File: config.mk
export PLATFORM = asap7
export DESIGN_NAME = tdm_demux_1_8_flat
export DESIGN_NICKNAME = d
export VERILOG_FILES = /design/src/rtl/tdm_pkg.sv /design/src/rtl/tdm_demux_1_8_if.sv /design/src/rtl/tdm_out_buf.sv /design/src/rtl/tdm_demux_1_8.sv /design/src/flat_wrapper.sv
export SDC_FILE = /design/constraint.sdc
export NUM_CORES = 1
export LEC_CHECK = 0
export ABC_AREA = 0
export BUFFER_PORTS_ARGS = -buffer_cell BUFx4_ASAP7_75t_R
export CORE_ASPECT_RATIO = 1.75
export CORE_UTILIZATION = 63
export CORNER = BC
export CTS_BUF_LIST = BUFx2_ASAP7_75t_R BUFx4_ASAP7_75t_R BUFx8_ASAP7_75t_R
export DETAILED_ROUTE_END_ITERATION = 7
export HOLD_SLACK_MARGIN = 8.0
export PLACE_DENSITY = 0.91
export REMOVE_ABC_BUFFERS = 1
export SLEW_MARGIN = 20
export SYNTH_ARGS = -nofsm -noshare
export SYNTH_HDL_FRONTEND = slang
export SYNTH_SLANG_ARGS = --single-unit
File: constraint.sdc
# times in ps, capacitances in fF
create_clock -name clk -period 400 [get_ports clk]
set_input_delay 80 -clock clk [delete_from_list [all_inputs] [get_ports clk]]
set_output_delay 80 -clock clk [all_outputs]
set_load 0.5 [all_outputs]
File: src/rtl/tdm_pkg.sv
// Shared definitions for the 1:8 TDM demultiplexer slice.
// Channel count, slot width and FSM state encoding.
package tdm_pkg;

    localparam int CH    = 8;
    localparam int SEL_W = $clog2(CH);

    typedef enum logic {
        ST_HUNT = 1'b0,
        ST_RUN  = 1'b1
    } state_t;

endpackage

File: src/rtl/tdm_demux_1_8_if.sv
// Serial-in / parallel-out bundle of the TDM demultiplexer.
// master = link driver and word consumer, slave = demux.
interface tdm_demux_1_8_if
    import tdm_pkg::*;
#(
    parameter int CH    = tdm_pkg::CH,
    parameter int SEL_W = $clog2(CH)
);

    logic             din;
    logic             din_valid;
    logic             sync;
    logic [CH-1:0]    ch_strobe;
    logic [SEL_W-1:0] slot;
    logic [CH-1:0]    dout;
    logic             dout_valid;
    logic             dout_ready;
    logic             frame_err;
    logic             overflow;

    modport master (
        output din,
        output din_valid,
        output sync,
        output dout_ready,
        input  ch_strobe,
        input  slot,
        input  dout,
        input  dout_valid,
        input  frame_err,
        input  overflow
    );

    modport slave (
        input  din,
        input  din_valid,
        input  sync,
        input  dout_ready,
        output ch_strobe,
        output slot,
        output dout,
        output dout_valid,
        output frame_err,
        output overflow
    );

endinterface

File: src/rtl/tdm_out_buf.sv
// One-entry valid/ready holding register for completed words.
// A word arriving while the held one is unconsumed is dropped.
module tdm_out_buf
    import tdm_pkg::*;
#(
    parameter int W = tdm_pkg::CH
) (
    input  logic         clk,
    input  logic         rst_n,
    input  logic         load,
    input  logic [W-1:0] word,
    input  logic         ready,
    output logic [W-1:0] data,
    output logic         valid,
    output logic         overflow
);

    logic free;

    assign free = !valid || ready;

    always_ff @(posedge clk or negedge rst_n) begin
        if (!rst_n) begin
            data     <= '0;
            valid    <= 1'b0;
            overflow <= 1'b0;
        end else begin
            overflow <= 1'b0;
            if (load) begin
                if (free) begin
                    data  <= word;
                    valid <= 1'b1;
                end else begin
                    overflow <= 1'b1;
                end
            end else if (valid && ready) begin
                valid <= 1'b0;
            end
        end
    end

endmodule

File: src/rtl/tdm_demux_1_8.sv
// Time-division serial line back to parallel channels.
// Slot counter, alignment FSM and shift register; output buffered.
module tdm_demux_1_8
    import tdm_pkg::*;
#(
    parameter int CH    = tdm_pkg::CH,
    parameter int SEL_W = $clog2(CH)
) (
    input logic            clk,
    input logic            rst_n,
    tdm_demux_1_8_if.slave bus
);

    state_t           state;
    logic [SEL_W-1:0] slot_q;
    logic [CH-1:0]    shreg;
    logic [CH-1:0]    strobe_q;
    logic             ferr_q;

    logic             accept;
    logic             resync;
    logic             complete;
    logic             misalign;
    logic [SEL_W-1:0] slot_used;
    logic [CH-1:0]    bit_mask;
    logic [CH-1:0]    word;

    assign resync    = bus.din_valid && bus.sync;
    assign accept    = bus.din_valid &&
                       (state == ST_RUN || bus.sync);
    assign slot_used = resync ? '0 : slot_q;
    assign bit_mask  = {{(CH-1){1'b0}}, 1'b1} << slot_used;
    assign misalign  = resync && state == ST_RUN &&
                       slot_q != '0;

    // A sync bit restarts the frame, so the partial word is dropped
    assign word = ((resync ? '0 : shreg) & ~bit_mask) |
                  (bus.din ? bit_mask : '0);

    assign complete = accept &&
                      (slot_used == SEL_W'(CH - 1));

    always_ff @(posedge clk or negedge rst_n) begin
        if (!rst_n) begin
            state    <= ST_HUNT;
            slot_q   <= '0;
            shreg    <= '0;
            strobe_q <= '0;
            ferr_q   <= 1'b0;
        end else begin
            strobe_q <= '0;
            ferr_q   <= 1'b0;
            if (accept) begin
                state    <= ST_RUN;
                slot_q   <= slot_used + SEL_W'(1);
                shreg    <= complete ? '0 : word;
                strobe_q <= bus.din ? bit_mask : '0;
                ferr_q   <= misalign;
            end
        end
    end

    tdm_out_buf #(
        .W (CH)
    ) u_buf (
        .clk      (clk),
        .rst_n    (rst_n),
        .load     (complete),
        .word     (word),
        .ready    (bus.dout_ready),
        .data     (bus.dout),
        .valid    (bus.dout_valid),
        .overflow (bus.overflow)
    );

    assign bus.ch_strobe = strobe_q;
    assign bus.slot      = slot_q;
    assign bus.frame_err = ferr_q;

endmodule
File: src/flat_wrapper.sv
// flat-port wrapper written by rule: the top's interface ports become plain ports
module tdm_demux_1_8_flat import tdm_pkg::*;
#(
    parameter int CH    = tdm_pkg::CH,
    parameter int SEL_W = $clog2(CH)
)
  (clk, rst_n, bus_din, bus_din_valid, bus_sync, bus_dout_ready, bus_ch_strobe, bus_slot, bus_dout, bus_dout_valid, bus_frame_err, bus_overflow);
  tdm_demux_1_8_if #(.CH(CH), .SEL_W(SEL_W)) bus_i ();
  input logic clk;
  input logic rst_n;
  input wire logic [$bits(bus_i.din)-1:0] bus_din;
  input wire logic [$bits(bus_i.din_valid)-1:0] bus_din_valid;
  input wire logic [$bits(bus_i.sync)-1:0] bus_sync;
  input wire logic [$bits(bus_i.dout_ready)-1:0] bus_dout_ready;
  output wire logic [$bits(bus_i.ch_strobe)-1:0] bus_ch_strobe;
  output wire logic [$bits(bus_i.slot)-1:0] bus_slot;
  output wire logic [$bits(bus_i.dout)-1:0] bus_dout;
  output wire logic [$bits(bus_i.dout_valid)-1:0] bus_dout_valid;
  output wire logic [$bits(bus_i.frame_err)-1:0] bus_frame_err;
  output wire logic [$bits(bus_i.overflow)-1:0] bus_overflow;
  assign bus_i.din = bus_din;
  assign bus_i.din_valid = bus_din_valid;
  assign bus_i.sync = bus_sync;
  assign bus_i.dout_ready = bus_dout_ready;
  assign bus_ch_strobe = bus_i.ch_strobe;
  assign bus_slot = bus_i.slot;
  assign bus_dout = bus_i.dout;
  assign bus_dout_valid = bus_i.dout_valid;
  assign bus_frame_err = bus_i.frame_err;
  assign bus_overflow = bus_i.overflow;
  tdm_demux_1_8 #(.CH(CH), .SEL_W(SEL_W)) u_core (.clk(clk), .rst_n(rst_n), .bus(bus_i));
endmodule
File: asap7_excerpts/config.mk
# Some lines of asap7/config.mk
# The design's config.mk overrides what is set with ?=.
export DONT_USE_CELLS          = *x1p*_ASAP7* *xp*_ASAP7*
export DONT_USE_CELLS          += SDF* ICG*
export PLACE_DENSITY ?= 0.60
export MIN_ROUTING_LAYER       ?= M2
export MIN_CLK_ROUTING_LAYER   ?= M4
export MAX_ROUTING_LAYER       ?= M7
File: asap7_excerpts/tech.lef
# Some lines of asap7/lef/asap7_tech_1x_201209.lef
LAYER M1
  TYPE ROUTING ;
  DIRECTION VERTICAL ;
  PITCH 0.036 ;
  WIDTH 0.018 ;
END M1
LAYER M2
  TYPE ROUTING ;
  DIRECTION HORIZONTAL ;
  WIDTH 0.018 ;
  PITCH 0.045 0.036 ;
END M2
LAYER M3
  TYPE ROUTING ;
  DIRECTION VERTICAL ;
  PITCH 0.036 ;
  WIDTH 0.018 ;
END M3
LAYER M4
  TYPE ROUTING ;
  DIRECTION HORIZONTAL ;
  PITCH 0.048 ;
  WIDTH 0.024 ;
END M4
LAYER M5
  TYPE ROUTING ;
  DIRECTION VERTICAL ;
  PITCH 0.048 ;
  WIDTH 0.024 ;
END M5
LAYER M6
  TYPE ROUTING ;
  DIRECTION HORIZONTAL ;
  PITCH 0.064 ;
  WIDTH 0.032 ;
END M6
LAYER M7
  TYPE ROUTING ;
  DIRECTION VERTICAL ;
  PITCH 0.064 ;
  WIDTH 0.032 ;
  TYPE ROUTING ;
  DIRECTION VERTICAL ;
END M7
# Some lines of asap7/lef/asap7sc7p5t_28_R_1x_220121a.lef
SITE asap7sc7p5t
  CLASS CORE ;
  SIZE 0.054 BY 0.270 ;
END asap7sc7p5t
File: asap7_excerpts/setRC.tcl
# Some lines of asap7/setRC.tcl
# kohm/um and fF/um, for estimates until the routed wires are extracted.
set_layer_rc -layer M2 -resistance 4.62311E-02 -capacitance 1.84542E-01
set_layer_rc -layer M3 -resistance 3.63251E-02 -capacitance 1.53955E-01
set_layer_rc -layer M4 -resistance 2.03083E-02 -capacitance 1.89434E-01
set_layer_rc -layer M5 -resistance 1.93005E-02 -capacitance 1.71593E-01
set_layer_rc -layer M6 -resistance 1.18619E-02 -capacitance 1.76146E-01
set_layer_rc -layer M7 -resistance 1.25311E-02 -capacitance 1.47030E-01
set_wire_rc -signal -resistance 3.23151E-02 -capacitance 1.73323E-01
set_wire_rc -clock -resistance 5.13971E-02 -capacitance 1.44549E-01
File: asap7_excerpts/cells.lib
/* An excerpt, not the whole library; the values are those that the flow read. It holds, for a
   selection of cell families, the type with the most instances after synthesis of run 1. It also
   covers part of the worst setup path after synthesis of run 1. Some of that path's arcs have their
   delay table, in full. The other tables are samples, cut to their first index points. Units and
   nominal conditions, the same in each file, are given once. Other cells, attributes and tables are
   omitted. */
/* asap7/lib/NLDM/asap7sc7p5t_AO_RVT_FF_nldm_211120.lib.gz */
library (asap7sc7p5t_AO_RVT_FF_nldm_211120) {
  delay_model : table_lookup;
  capacitive_load_unit (1,ff);
  leakage_power_unit : "1pW";
  time_unit : "1ps";
  voltage_unit : "1V";
  input_threshold_pct_fall : 50;
  input_threshold_pct_rise : 50;
  nom_temperature : 0;
  nom_voltage : 0.77;
  output_threshold_pct_fall : 50;
  output_threshold_pct_rise : 50;
  slew_lower_threshold_pct_fall : 10;
  slew_lower_threshold_pct_rise : 10;
  slew_upper_threshold_pct_fall : 90;
  slew_upper_threshold_pct_rise : 90;
  operating_conditions (PVT_0P77V_0C) {
    process : 1;
    temperature : 0;
    voltage : 0.77;
  }
  lu_table_template (delay_template_7x7_x1) {
    variable_1 : input_net_transition;
    variable_2 : total_output_net_capacitance;
  }
  cell (AO21x1_ASAP7_75t_R) {
    area : 0.08748;
    leakage_power () {
      value : 82.0151;
    }
    pin (Y) {
      direction : output;
      function : "(A1 * A2) + (B)";
      max_capacitance : 46.08;
      timing () {
        related_pin : "A2";
        timing_sense : positive_unate;
        timing_type : combinational;
        cell_rise (delay_template_7x7_x1) {
          index_1 ("5, 10, 20, 40, 80, 160, 320");
          index_2 ("0.72, 1.44, 2.88, 5.76, 11.52, 23.04, 46.08");
          values ( \
            "12.3905, 14.6609, 18.7278, 26.4243, 41.5564, 71.7318, 132", \
            "13.773, 16.0403, 20.1113, 27.8128, 42.9539, 73.1253, 133.401", \
            "15.9433, 18.2661, 22.3658, 30.0145, 45.1426, 75.31, 135.583", \
            "18.6427, 20.9522, 25.113, 32.9493, 48.1292, 78.3025, 138.572", \
            "22.2918, 24.644, 28.7704, 36.5386, 51.8416, 82.3442, 142.557", \
            "26.7957, 29.3292, 33.5759, 41.3537, 56.4963, 86.8103, 147.537", \
            "31.6977, 34.6586, 39.2014, 47.1008, 62.3716, 92.7601, 153.257" \
          );
        }
      }
    }
    pin (A1) {
      direction : input;
      capacitance : 0.620008;
      rise_capacitance : 0.620008;
      fall_capacitance : 0.611597;
    }
    pin (A2) {
      direction : input;
      capacitance : 0.634173;
      rise_capacitance : 0.634173;
      fall_capacitance : 0.634001;
    }
    pin (B) {
      direction : input;
      capacitance : 0.634463;
      rise_capacitance : 0.626818;
      fall_capacitance : 0.634463;
    }
  }
}
/* asap7/lib/NLDM/asap7sc7p5t_INVBUF_RVT_FF_nldm_220122.lib.gz */
library (asap7sc7p5t_INVBUF_RVT_FF_nldm_211120) {
  lu_table_template (delay_template_7x7_x1) {
    variable_1 : input_net_transition;
    variable_2 : total_output_net_capacitance;
  }
  power_lut_template (power_template_7x7_x1) {
    variable_1 : input_transition_time;
    variable_2 : total_output_net_capacitance;
  }
  cell (BUFx2_ASAP7_75t_R) {
    area : 0.0729;
    pin (Y) {
      direction : output;
      function : "A";
      max_capacitance : 92.16;
      timing () {
        related_pin : "A";
        timing_sense : positive_unate;
        timing_type : combinational;
        cell_rise (delay_template_7x7_x1) {
          index_1 ("5, 10, 20, 40, 80, 160, 320");
          index_2 ("1.44, 2.88, 5.76, 11.52, 23.04, 46.08, 92.16");
          values ( \
            "12.833, 15.1458, 19.2469, 27.0069, 42.2618, 72.6543, 133.354", \
            "14.375, 16.6819, 20.7855, 28.5441, 43.7948, 74.1835, 134.892", \
            "17.1077, 19.4002, 23.4934, 31.2509, 46.5124, 76.8973, 137.61", \
            "20.8177, 23.184, 27.2907, 35.1222, 50.3904, 80.7705, 141.482", \
            "25.6039, 28.1015, 32.3042, 40.0777, 55.4388, 85.8452, 146.558", \
            "31.6728, 34.398, 38.8072, 46.5747, 61.8341, 92.0182, 152.527", \
            "38.4882, 41.6179, 46.4592, 54.3858, 69.8277, 100.137, 160.306" \
          );
        }
      }
    }
    pin (A) {
      direction : input;
      capacitance : 0.577042;
      rise_capacitance : 0.577042;
      fall_capacitance : 0.576706;
    }
  }
  cell (INVx1_ASAP7_75t_R) {
    area : 0.04374;
    leakage_power () {
      value : 32.6162;
    }
    pin (Y) {
      direction : output;
      function : "!A";
      max_capacitance : 46.08;
      internal_power () {
        related_pin : "A";
        rise_power (power_template_7x7_x1) {
          index_1 ("5, 10");
          index_2 ("0.72, 1.44, 2.88");
          values ( \
            "0.156114, 0.160783, 0.164614", \
            "0.150311, 0.153121, 0.155965" \
          );
        }
      }
    }
    pin (A) {
      direction : input;
      capacitance : 0.683716;
      rise_capacitance : 0.683678;
      fall_capacitance : 0.683716;
    }
  }
}
/* asap7/lib/NLDM/asap7sc7p5t_SIMPLE_RVT_FF_nldm_211120.lib.gz */
library (asap7sc7p5t_SIMPLE_RVT_FF_nldm_250407) {
  lu_table_template (delay_template_7x7) {
    variable_1 : input_net_transition;
    variable_2 : total_output_net_capacitance;
  }
  cell (NAND2x1_ASAP7_75t_R) {
    area : 0.08748;
    pin (Y) {
      direction : output;
      function : "(!A) + (!B)";
      max_capacitance : 46.08;
      timing () {
        related_pin : "B";
        timing_sense : negative_unate;
        timing_type : combinational;
        cell_rise (delay_template_7x7) {
          index_1 ("5, 10, 20, 40, 80, 160, 320");
          index_2 ("0.72, 1.44, 2.88, 5.76, 11.52, 23.04, 46.08");
          values ( \
            "6.22961, 8.31209, 12.2772, 19.9626, 35.14, 65.3641, 125.764", \
            "7.80387, 9.91639, 13.8902, 21.6295, 36.8554, 67.1283, 127.512", \
            "10.0462, 12.84, 17.2648, 25.0184, 40.2995, 70.6058, 131.058", \
            "13.3297, 16.99, 22.7989, 31.8865, 47.2529, 77.6117, 138.115", \
            "18.2496, 23.0692, 30.6842, 42.7136, 61.0688, 91.7357, 152.261", \
            "25.8527, 32.0535, 42.1948, 58.0262, 82.2779, 119.461, 180.477", \
            "38.1517, 46.3585, 59.5284, 80.5217, 112.785, 161.697, 236.168" \
          );
        }
      }
    }
    pin (A) {
      direction : input;
      capacitance : 1.07898;
      rise_capacitance : 1.07898;
      fall_capacitance : 1.04531;
    }
    pin (B) {
      direction : input;
      capacitance : 1.08055;
      rise_capacitance : 1.07894;
      fall_capacitance : 1.08055;
    }
  }
}
/* asap7/lib/NLDM/asap7sc7p5t_SEQ_RVT_FF_nldm_220123.lib */
library (asap7sc7p5t_SEQ_RVT_FF_nldm_220123) {
  power_lut_template (passive_power_template_7x1) {
    variable_1 : input_transition_time;
  }
  cell (DFFASRHQNx1_ASAP7_75t_R) {
    area : 0.37908;
    leakage_power () {
      value : 190.671;
    }
    pin (QN) {
      direction : output;
      function : "IQN";
      max_capacitance : 46.08;
    }
    pin (CLK) {
      direction : input;
      capacitance : 0.503152;
      rise_capacitance : 0.503152;
      fall_capacitance : 0.502958;
      internal_power () {
        when : "(!D * !RESETN * !SETN * !QN)";
        rise_power (passive_power_template_7x1) {
          index_1 ("5, 10, 20");
          values ( \
            "0.3345, 0.32966, 0.324972" \
          );
        }
      }
    }
    pin (D) {
      direction : input;
      capacitance : 0.623429;
      rise_capacitance : 0.623429;
      fall_capacitance : 0.620511;
    }
    pin (RESETN) {
      direction : input;
      capacitance : 0.802909;
      rise_capacitance : 0.802909;
      fall_capacitance : 0.800303;
    }
    pin (SETN) {
      direction : input;
      capacitance : 1.16446;
      rise_capacitance : 1.16211;
      fall_capacitance : 1.16446;
    }
    ff (IQN,IQNN) {
      clear : "!SETN";
      clocked_on : "CLK";
      next_state : "!D";
      preset : "!RESETN";
    }
  }
}
=== Use of the excerpt's cells after synthesis of run 1 ===
{| class="wikitable"
|+ Instances and area
! cell !! count !! area (µm²)
|-
| DFFASRHQNx1 || 30 || 11.372
|-
| INVx1 || 27 || 1.181
|-
| AO21x1 || 12 || 1.050
|-
| BUFx2 || 5 || 0.364
|-
| NAND2x1 || 4 || 0.350
|-
| other types (23) || 82 || 8.179
|-
| total || 160 || 22.497
|}

=== Slew, load and delay along the worst setup path after synthesis of run 1 ===
Ideal clock, no wire load.

* Kind: input -> register
* Arrival at the input port: 80.0 ps

{| class="wikitable"
|+ Arcs
! cell !! timing arc !! transitions !! input slew (ps) !! fanout !! output load (fF) !! arc delay (ps)
|-
| BUFx3 || A -> Y || fall -> fall || 0.0 || 10 || 6.90 || 15.8
|-
| NAND2x1 || B -> Y || fall -> rise || 14.6 || 3 || 1.73 || 12.1
|-
| BUFx2 || A -> Y || rise -> rise || 15.8 || 10 || 5.83 || 22.5
|-
| AND3x1 || B -> Y || rise -> rise || 20.3 || 3 || 1.70 || 23.0
|-
| AO21x1 || A2 -> Y || rise -> rise || 15.0 || 1 || 0.65 || 14.6
|-
| OA21x2 || A2 -> Y || rise -> rise || 7.6 || 1 || 0.62 || 14.5
|}

* Data arrival time: 182.5 ps
* Required time: 385.3 ps
* Path slack: 202.8 ps

==> summary.md, run 1 <==
| Metric | Value |
|---|---|
| Initial core utilization | 66.4% |
| Cell Rows | 28 |
| I/O Pins | 28 |
| Largest net degree at the start of global routing | 31 |
| Mapped cell area | 22.5 um^2 |
| R2r setup slk | 173 ps |
| Routed Antenna Nets | 0 |
| Post-CTS Setup Inserts | 0 |
| Maxcap violations | 0 |
| R2r endpoint | u_core.u_buf.data[0] |
| Setup TNS | 0 ps |
| Clock Skew | 2.72 ps |
| Placement Setup Slack | 177 ps |
| Fin crit period | 258 ps |
| Worst setup EP type | output port |
| Final Setup Violations | 0 |
| Worst-margin pin slew | 108 ps |
| Global-route wire length before repair | 699 um |
| Final Util | 81.5% |
| Switching pwr | 118 uW |
| XOR/XNOR Fraction of Synth Area | 0% |
| Switching Share | 34.6% |
| IO Port Bufs | 27 |
| Clk slew on worst S/H paths | 19 ps |
| Clock buffer depth | 2 |
| Num CTS Buffers | 5 |
| Chip Height | 9.91 um |
| Critical Path RT | 320 ps |
| Most frequent cells after synthesis | DFFASRHQNx1, INVx1, AO21x1, OA21x2 |
| CP max stage cell | DFFASRHQNx1 |
| Peak Freq | 3870 MHz |
| Initial drt markers | 72 |
| Final hold vios | 0 |
| Routed via count | 1660 |
| H-tree depth | 2 |
| Area delta synth->final | 22.8% |
| Unrepaired setup endpoints after global routing | false |
| CP Max Fanout | 15 |
| Reg2Reg Launch Point | u_core.bus.slot[2] |
| Clock Latency Late Sink | 37 ps |
| Placeable Area | 33.9 um^2 |
| Vias per std cell | 6.19 |
| Compound-Gate Fraction of Synth Area | 19.9% |
| Critical path class | reg -> out |
| Antenna Cells | 0 |
| Simple-gate share of the synthesized area | 18.5% |
| Pwr Density | 12300 nW/um^2 |
| NumNets Final | 218 |
| Crit-path cells | INVx2 -> BUFx4 |
| Share of layout cells above drive strength 1 | 31.1% |
| Routability cong. | 0.521 |
| Hold path start | u_core.shreg[0] |
| Slew Viols, Final | 0 |
| Top Family by Delay on Critical Path | flip-flops |
| Sequential area share after synthesis | 50.6% |
| R2R depth | 4 |
| DR DRC count | 0 |
| Min-Delay Endpoint | u_core.shreg[0] |
| Dpl hpwl | 335 um |
| Clock power share | 16.5% |
| Dominant synthesized flop cell | DFFASRHQNx1 |
| Detailed-route wire length | 427 um |
| Sequential Power Share | 41.9% |
| Drt wl/cell | 1.59 um |
| Final Power | 341 uW |
| Ranking of synthesized cells by area | DFFASRHQNx1, INVx1, AO21x1, OA21x2, AO32x1 |
| Post-synthesis adder-cell area fraction | 0% |
| Overall Global Routing Usage | 8.43% |
| Pint | 223 uW |
| Die area | 64.6 um^2 |
| Status | complete, no violations |
| WP buf/inv | 2 |
| Lkg Pwr | 0.0124 uW |
| Data arrival time of the critical path | 178 ps |
| Cell variety after synth | 28 |
| Drt pass-1 iters | 3 |
| Hold path depth | 2 |
| Share of the synthesized area in the top cell type | 50.6% |
| Grt ovf | 0 |
| Syn. warnings | 1 |
| Combinational power share | 41.6% |
| Avg Inst Size Synth | 0.141 um^2 |
| Hold Path Class | reg -> reg |
| Post-CTS sizing | 0 |
| Max_slew headroom | 66.2% |
| Dominant cell type by area after synthesis | DFFASRHQNx1 |
| Tcrit/Tclk final | 64.6% |
| Hold Buf Count CTS | 0 |
| CTS tree | built |
| Root Driver | BUFx2 |
| Syn Inst Count | 160 |
| CTS sink cnt | 30 |
| Width of the die | 6.52 um |
| Crit start category | register |
| Yosys reg bits | 30 |
| Hold_ws | 48.5 ps |
| Vias in the first global route | 1558 |
| Post-synth ARST share | 100% |
| Most common cell in the synthesized netlist | DFFASRHQNx1 |
| Final setup margin | 142 ps |
| CP max stage delay | 81 ps |
| Peak supply drop | 3.93 mV |
| Largest family of logic cells by synthesized area | compound AO/OA/AOI/OAI gates |
## cells in the final DEF (no fill, tap or decap)
| cell | synthesis | final |
|---|---|---|
| AO21x2 | 3 | 3 |
| OAI21x1 | 2 | 2 |
| NOR2x1 | 5 | 5 |
| NAND2x1 | 4 | 4 |
| OR4x1 | 5 | 5 |
| OA21x2 | 10 | 10 |
| INVx3 | 1 | 1 |
| AND2x2 | 7 | 7 |
| OA211x2 | 2 | 2 |
| AND4x2 | 1 | 1 |
| AO22x1 | 4 | 4 |
| OR2x2 | 3 | 3 |
| NOR2x2 | 1 | 1 |
| DFFASRHQNx1 | 30 | 30 |
| INVx2 | 3 | 5 |
| AND4x1 | 4 | 4 |
| AO21x1 | 12 | 12 |
| AND3x2 | 1 | 1 |
| OR3x1 | 6 | 6 |
| AO32x1 | 8 | 8 |
| BUFx4 | 0 | 27 |
| TIEHIx1 | 1 | 30 |
| BUFx2 | 5 | 5 |
| INVx1 | 27 | 27 |
| AND3x1 | 8 | 8 |
| AOI211x1 | 1 | 1 |
## worst max path at each step
stage | from | endpoint | slack (ps) | depth (start not counted)
floorplan | u_core.bus.slot[2] | u_core.u_buf.data[0] | 200 | 4
global placement | bus_sync | u_core.u_buf.data[0] | 181 | 5
detailed placement | bus_sync | u_core.u_buf.data[0] | 177 | 5
CTS | u_core.bus.slot[0] | bus_slot[0] | 145 | 2
global route | u_core.bus.slot[0] | bus_slot[0] | 138 | 2
finish | u_core.bus.slot[0] | bus_slot[0] | 142 | 2
## area by class of cell
class | instances | area, um^2
inverter | 31 | 1.43
fill | 174 | 6.25
clock inverter | 2 | 0.117
sequential | 30 | 11.4
multi-input combinational | 87 | 8.65
tie | 30 | 1.31
timing repair buffer | 27 | 2.76
clock buffer | 5 | 0.365
tap | 56 | 1.63
## cell families (layout without fill, tap and decap cells)
kind of cell    Yosys count  count (layout)
compound gates           42              42
buf+inv                  42              65
flops                    30              30
other cells               1              30
simple gates             45              45
## registers in the layout, summed over array words and instances, names as in the netlist
signal	cells
u_core.state	1
u_core.u_buf.valid	1
u_core.bus.slot	3
u_core.shreg	7
u_core.u_buf.data	8
u_core.u_buf.overflow	1
u_core.bus.ch_strobe	8
u_core.bus.frame_err	1
## per-layer routing
layer	track usage, %	wire (um)	vias up
M7	0	0	-
M4	3.02	42	31
M1	-	-	609
M6	0	0	0
M5	3.21	15	0
M3	19.3	245	140
M2	15.1	123	880
## worst min-delay path: stages (launching register included)
cell and delay, ps:
DFFASRHQNx1 39, INVx1 7, AO21x1 15
## power groups by stage
stage                     logic [uW]  registers [uW]  clock network, uW
after floorplan                 91.3             142                  0
after global placement           140             145                  0
after detailed placement         141             145                  0
after CTS                        142             143               55.8
after global routing             147             144               59.2
final                            142             143               56.2
## through the flow
stage                     area, um^2  cells
after CTS                       27.6    268
after global placement          27.1    261
after global routing            27.6    268
after detailed placement        27.1    261
after floorplan                 22.8    178
final                           27.6    268
(Power assumes the default switching activity.)
==> run 2, diff against run 1 <==
--- a/config.mk
+++ b/config.mk
@@ -8,12 +8,12 @@
 export ABC_AREA = 0
 export BUFFER_PORTS_ARGS = -buffer_cell BUFx4_ASAP7_75t_R
 export CORE_ASPECT_RATIO = 1.75
-export CORE_UTILIZATION = 63
+export CORE_UTILIZATION = 58
 export CORNER = BC
 export CTS_BUF_LIST = BUFx2_ASAP7_75t_R BUFx4_ASAP7_75t_R BUFx8_ASAP7_75t_R
 export DETAILED_ROUTE_END_ITERATION = 7
 export HOLD_SLACK_MARGIN = 8.0
-export PLACE_DENSITY = 0.91
+export PLACE_DENSITY = 0.85
 export REMOVE_ABC_BUFFERS = 1
 export SLEW_MARGIN = 20
 export SYNTH_ARGS = -nofsm -noshare
==> constraint.sdc (replaced) <==
# times in ps, capacitances in fF
create_clock -name clk -period 250 [get_ports clk]
set_input_delay 50 -clock clk [delete_from_list [all_inputs] [get_ports clk]]
set_output_delay 50 -clock clk [all_outputs]
set_load 0.5 [all_outputs]
==> summary.md, run 2 (synthesis gave the netlist of run 1 again) <==
| Metric | Value |
|---|---|
| Status | complete, no violations |
| Finished Cell Area | 28.3 um^2 |
| Dpl hpwl | 334 um |
| CTS sink cnt | 30 |
| Worst-margin pin slew | 60.2 ps |
| DR DRC count | 0 |
| R2R depth | 5 |
| I/O Pins | 28 |
| Peak supply drop | 7.41 mV |
| Post-CTS sizing | 0 |
| Global-route wire length before repair | 717 um |
| Post-CTS Setup Inserts | 0 |
| Unrepaired setup endpoints after global routing | false |
| Tcrit/Tclk final | 83.5% |
| Overall Global Routing Usage | 8.32% |
| Final Util | 75.2% |
| Vias in the first global route | 1531 |
| Largest net degree at the start of global routing | 31 |
| NumNets Final | 222 |
| Die area | 68.7 um^2 |
| Routability cong. | 0.535 |
| Hold_ws | 21.1 ps |
| Antenna Cells | 0 |
| Max_slew headroom | 81.2% |
| Final Setup Violations | 0 |
| H-tree depth | 2 |
| Worst setup EP type | output port |
| Lkg Pwr | 0.0129 uW |
| Detailed-route wire length | 431 um |
| Clock Latency Late Sink | 36 ps |
| Maxcap violations | 0 |
| Critical Path RT | 200 ps |
| Slew Viols, Final | 0 |
| Cell Rows | 30 |
| Width of the die | 6.71 um |
| Commonest non-fill, non-tap cells in the layout | DFFASRHQNx1, TIEHIx1, INVx1, BUFx4, AO21x1 |
| Data arrival time of the critical path | 159 ps |
| Hold Path Class | in -> async |
| Drt wl/cell | 1.56 um |
| Grt ovf | 0 |
| Clock Skew | 2.98 ps |
| Setup TNS | 0 ps |
| Critical path class | reg -> out |
| Fin crit period | 209 ps |
| Initial drt markers | 47 |
| Hold Buf Count CTS | 0 |
| Clk slew on worst S/H paths | 21 ps |
| Routed Antenna Nets | 0 |
| Share of layout cells above drive strength 1 | 32.7% |
| Drt pass-1 iters | 3 |
| Crit start category | register |
| Pwr Density | 20200 nW/um^2 |
| Chip Height | 10.2 um |
| Placeable Area | 37.6 um^2 |
| Routed via count | 1635 |
| Area delta synth->final | 25.7% |
| IO Port Bufs | 27 |
| Vias per std cell | 5.90 |
| Num CTS Buffers | 5 |
| Peak Freq | 4790 MHz |
| Root Driver | BUFx2 |
| Initial core utilization | 59.8% |
| CTS tree | built |
| Clock buffer depth | 2 |
| CP Max Fanout | 14 |
| Final hold vios | 0 |
| Area after DPL | 27.6 um^2 |
[run 2: metal layers]
layer  wire length (um)  vias up  GRT usage (%)
M6                    0        0              0
M3                  250      124           18.8
M4                   43       23           2.54
M2                  123      870           16.2
M5                   13        0           2.62
M7                    0        -              0
M1                    -      618              -
[run 2: final cells by class]
| cell class | instances | area, um^2 |
|---|---|---|
| clock buffer | 7 | 0.612 |
| clock inverter | 1 | 0.0583 |
| fill | 220 | 9.33 |
| inverter | 31 | 1.43 |
| multi-input combinational | 87 | 8.65 |
| sequential | 30 | 11.4 |
| tap | 60 | 1.75 |
| tie | 30 | 1.31 |
| timing repair buffer | 31 | 3.11 |
[run 2: power breakdown]
group | total [uW] | internal [uW] | switching, uW
registers | 207 | 192 | 15.1
logic | 253 | 139 | 114
clock network | 112 | 51.1 | 60.9
total | 572 | 383 | 190
[run 2: metrics by stage]
stage                     worst slack [ps]  std cells  power [uW]
after floorplan                       49.9        178         374
after CTS                             41.8        277         572
after detailed placement              57.8        269         464
final                                 41.2        277         572
after global placement                59.3        269         461
after global routing                  36.4        277         590
[run 2: critical path, stage by stage (launching register included)]
cell,delay [ps]
DFFASRHQNx1,52
BUFx3,27
INVx2,19
BUFx4,23
[run 2: worst paths after layout]
check / start / slack, ps / end
setup / recovery: u_core.bus.slot[0] / 41 / bus_slot[0]
hold / removal: rst_n / 21 / u_core.u_buf.data[5]
setup reg to reg: u_core.bus.slot[1] / 60 / u_core.u_buf.data[4]
hold reg to reg: u_core.shreg[0] / 48 / u_core.shreg[0]
max in group asynchronous: rst_n / 214 / u_core.bus.ch_strobe[0]
min in group clk: bus_dout_ready / 35 / u_core.u_buf.overflow
==> run 3, diff against run 2 <==
--- a/config.mk
+++ b/config.mk
@@ -8,12 +8,12 @@
 export ABC_AREA = 0
 export BUFFER_PORTS_ARGS = -buffer_cell BUFx4_ASAP7_75t_R
 export CORE_ASPECT_RATIO = 1.75
-export CORE_UTILIZATION = 58
+export CORE_UTILIZATION = 53
 export CORNER = BC
 export CTS_BUF_LIST = BUFx2_ASAP7_75t_R BUFx4_ASAP7_75t_R BUFx8_ASAP7_75t_R
 export DETAILED_ROUTE_END_ITERATION = 7
 export HOLD_SLACK_MARGIN = 8.0
-export PLACE_DENSITY = 0.85
+export PLACE_DENSITY = 0.82
 export REMOVE_ABC_BUFFERS = 1
 export SLEW_MARGIN = 20
 export SYNTH_ARGS = -nofsm -noshare
==> constraint.sdc (replaced) <==
# times in ps, capacitances in fF
create_clock -name clk -period 189 [get_ports clk]
set_input_delay 37.8 -clock clk [delete_from_list [all_inputs] [get_ports clk]]
set_output_delay 37.8 -clock clk [all_outputs]
set_load 0.5 [all_outputs]
==> summary.md, run 3 (synthesis gave the netlist of run 1 again) <==
| Metric | Value |
|---|---|
| Vias in the first global route | 1642 |
| Share of layout cells above drive strength 1 | 35.4% |
| Crit-path cells | BUFx3 -> INVx2 -> BUFx4 |
| CTS tree | built |
| Die area | 73.5 um^2 |
| CP max stage cell | DFFASRHQNx1 |
| Finished Cell Area | 29.0 um^2 |
| Overall Global Routing Usage | 7.55% |
| Peak Freq | 5490 MHz |
| Cell Rows | 31 |
| Setup TNS | 0 ps |
| Unrepaired setup endpoints after global routing | false |
| Root Driver | BUFx2 |
| R2r setup slk | 13 ps |
| Placeable Area | 40.7 um^2 |
| Final Power | 765 uW |
| Pwr Density | 26400 nW/um^2 |
| Peak supply drop | 12.3 mV |
| Clk slew on worst S/H paths | 19 ps |
| Setup crit end | bus_slot[2] |
| Initial core utilization | 55.3% |
| Width of the die | 6.92 um |
| Hold Path Class | in -> async |
| R2R depth | 5 |
| Fin crit period | 182 ps |
| Largest net degree at the start of global routing | 31 |
| Clock Latency Late Sink | 35 ps |
| CP max stage delay | 53 ps |
| Area after DPL | 27.9 um^2 |
| Critical Path Stages | 3 |
| Worst setup path startpoint | u_core.bus.slot[2] |
| Final Util | 71.2% |
| Drt wl/cell | 1.50 um |
| Area delta synth->final | 28.8% |
| NumNets Final | 230 |
| Reg2Reg Launch Point | u_core.bus.slot[0] |
| Placed cells | 274 |
| Vias per std cell | 5.72 |
| CTS sink cnt | 30 |
| I/O Pins | 28 |
| Max_slew headroom | 81.6% |
| R2r endpoint | u_core.shreg[0] |
| Global-route wire length before repair | 717 um |
| H-tree depth | 2 |
| CP Max Fanout | 6 |
| Top Family by Delay on Critical Path | buffers and inverters |
| Commonest non-fill, non-tap cells in the layout | DFFASRHQNx1, TIEHIx1, INVx1, BUFx4, AO21x1 |
| Critical path class | reg -> out |
| Worst-margin pin slew | 58.9 ps |
| Antenna Cells | 0 |
| Data arrival time of the critical path | 144 ps |
| Drt pass-1 iters | 4 |
| Num CTS Buffers | 5 |
| Detailed-route wire length | 427 um |
| Routed via count | 1629 |
| Maxcap violations | 0 |
| DR DRC count | 0 |
| Slew Viols, Final | 0 |
| Status | complete, no violations |
| Crit start category | register |
| Critical Path RT | 151 ps |
| WP buf/inv | 3 |
| IO Port Bufs | 27 |
| Routability cong. | 0.542 |
| Initial drt markers | 92 |
| Clock buffer depth | 2 |
| Clock Skew | 2.67 ps |
| Worst setup EP type | output port |
| Filler Cell Count | 238 |
| Dpl hpwl | 333 um |
| Non-Filler Instances | 285 |
| Lkg Pwr | 0.0136 uW |
| Grt ovf | 0 |
| Tcrit/Tclk final | 96.4% |
| Final Setup Violations | 0 |
| Routed Antenna Nets | 0 |
| Final hold vios | 0 |
| Chip Height | 10.6 um |
[run 3: worst min path at each step]
stage	end	slack (ps)	cells past startpoint	start
after CTS	u_core.u_buf.overflow	10	1	rst_n
after global routing	u_core.u_buf.overflow	19	2	rst_n
final	u_core.u_buf.overflow	20	2	rst_n
after floorplan	u_core.bus.ch_strobe[0]	21	0	rst_n
after global placement	u_core.shreg[0]	48	2	u_core.shreg[0]
after detailed placement	u_core.u_buf.overflow	48	1	rst_n
[run 3: timing repair]
action,in CTS,in global routing
setup buffers,2,2
hold buffers,0,1
endpoints found under the setup margin,4,9
gates resized for setup,0,2
endpoints found under the hold margin,0,1
[run 3: per-layer routing]
metal | routed length (um) | track usage (%)
M2 | 125 | 13.0
M3 | 255 | 17.9
M4 | 30 | 2.45
M5 | 16 | 2.96
M6 | 0 | 0
M7 | 0 | 0
[run 3: final cells by class]
| class | instances | area, um^2 | share of cell area, % |
|---|---|---|---|
| Inverter | 31 | 1.43 | 4.93 |
| Multi-Input combinational cell | 87 | 8.72 | 30.1 |
| Timing Repair Buffer | 39 | 3.79 | 13.1 |
| Sequential cell | 30 | 11.4 | 39.3 |
| Tap cell | 62 | 1.81 | 6.24 |
| Clock buffer | 6 | 0.539 | 1.86 |
| Tie cell | 30 | 1.31 | 4.53 |
[run 3: stage by stage]
| stage | hold slack, ps | setup WS, ps |
|---|---|---|
| final | 19.6 | 6.86 |
| after global routing | 19.2 | 1.80 |
| after CTS | 9.50 | 4.13 |
| after detailed placement | 47.9 | 4.44 |
| after global placement | 47.9 | 8.87 |
| after floorplan | 20.9 | -11.1 |
[run 3: power breakdown]
| group | switching, uW | internal [uW] | total (uW) |
|---|---|---|---|
| logic | 151 | 203 | 354 |
| clock network | 71.5 | 59.3 | 131 |
| registers | 25.1 | 255 | 280 |
[run 3: worst reg2reg max path, stage by stage (launching register included)]
cell and delay [ps]:
DFFASRHQNx1 57, BUFx3 25, OR4x1 25, OA211x2 32, AO21x1 19, AO21x1 15
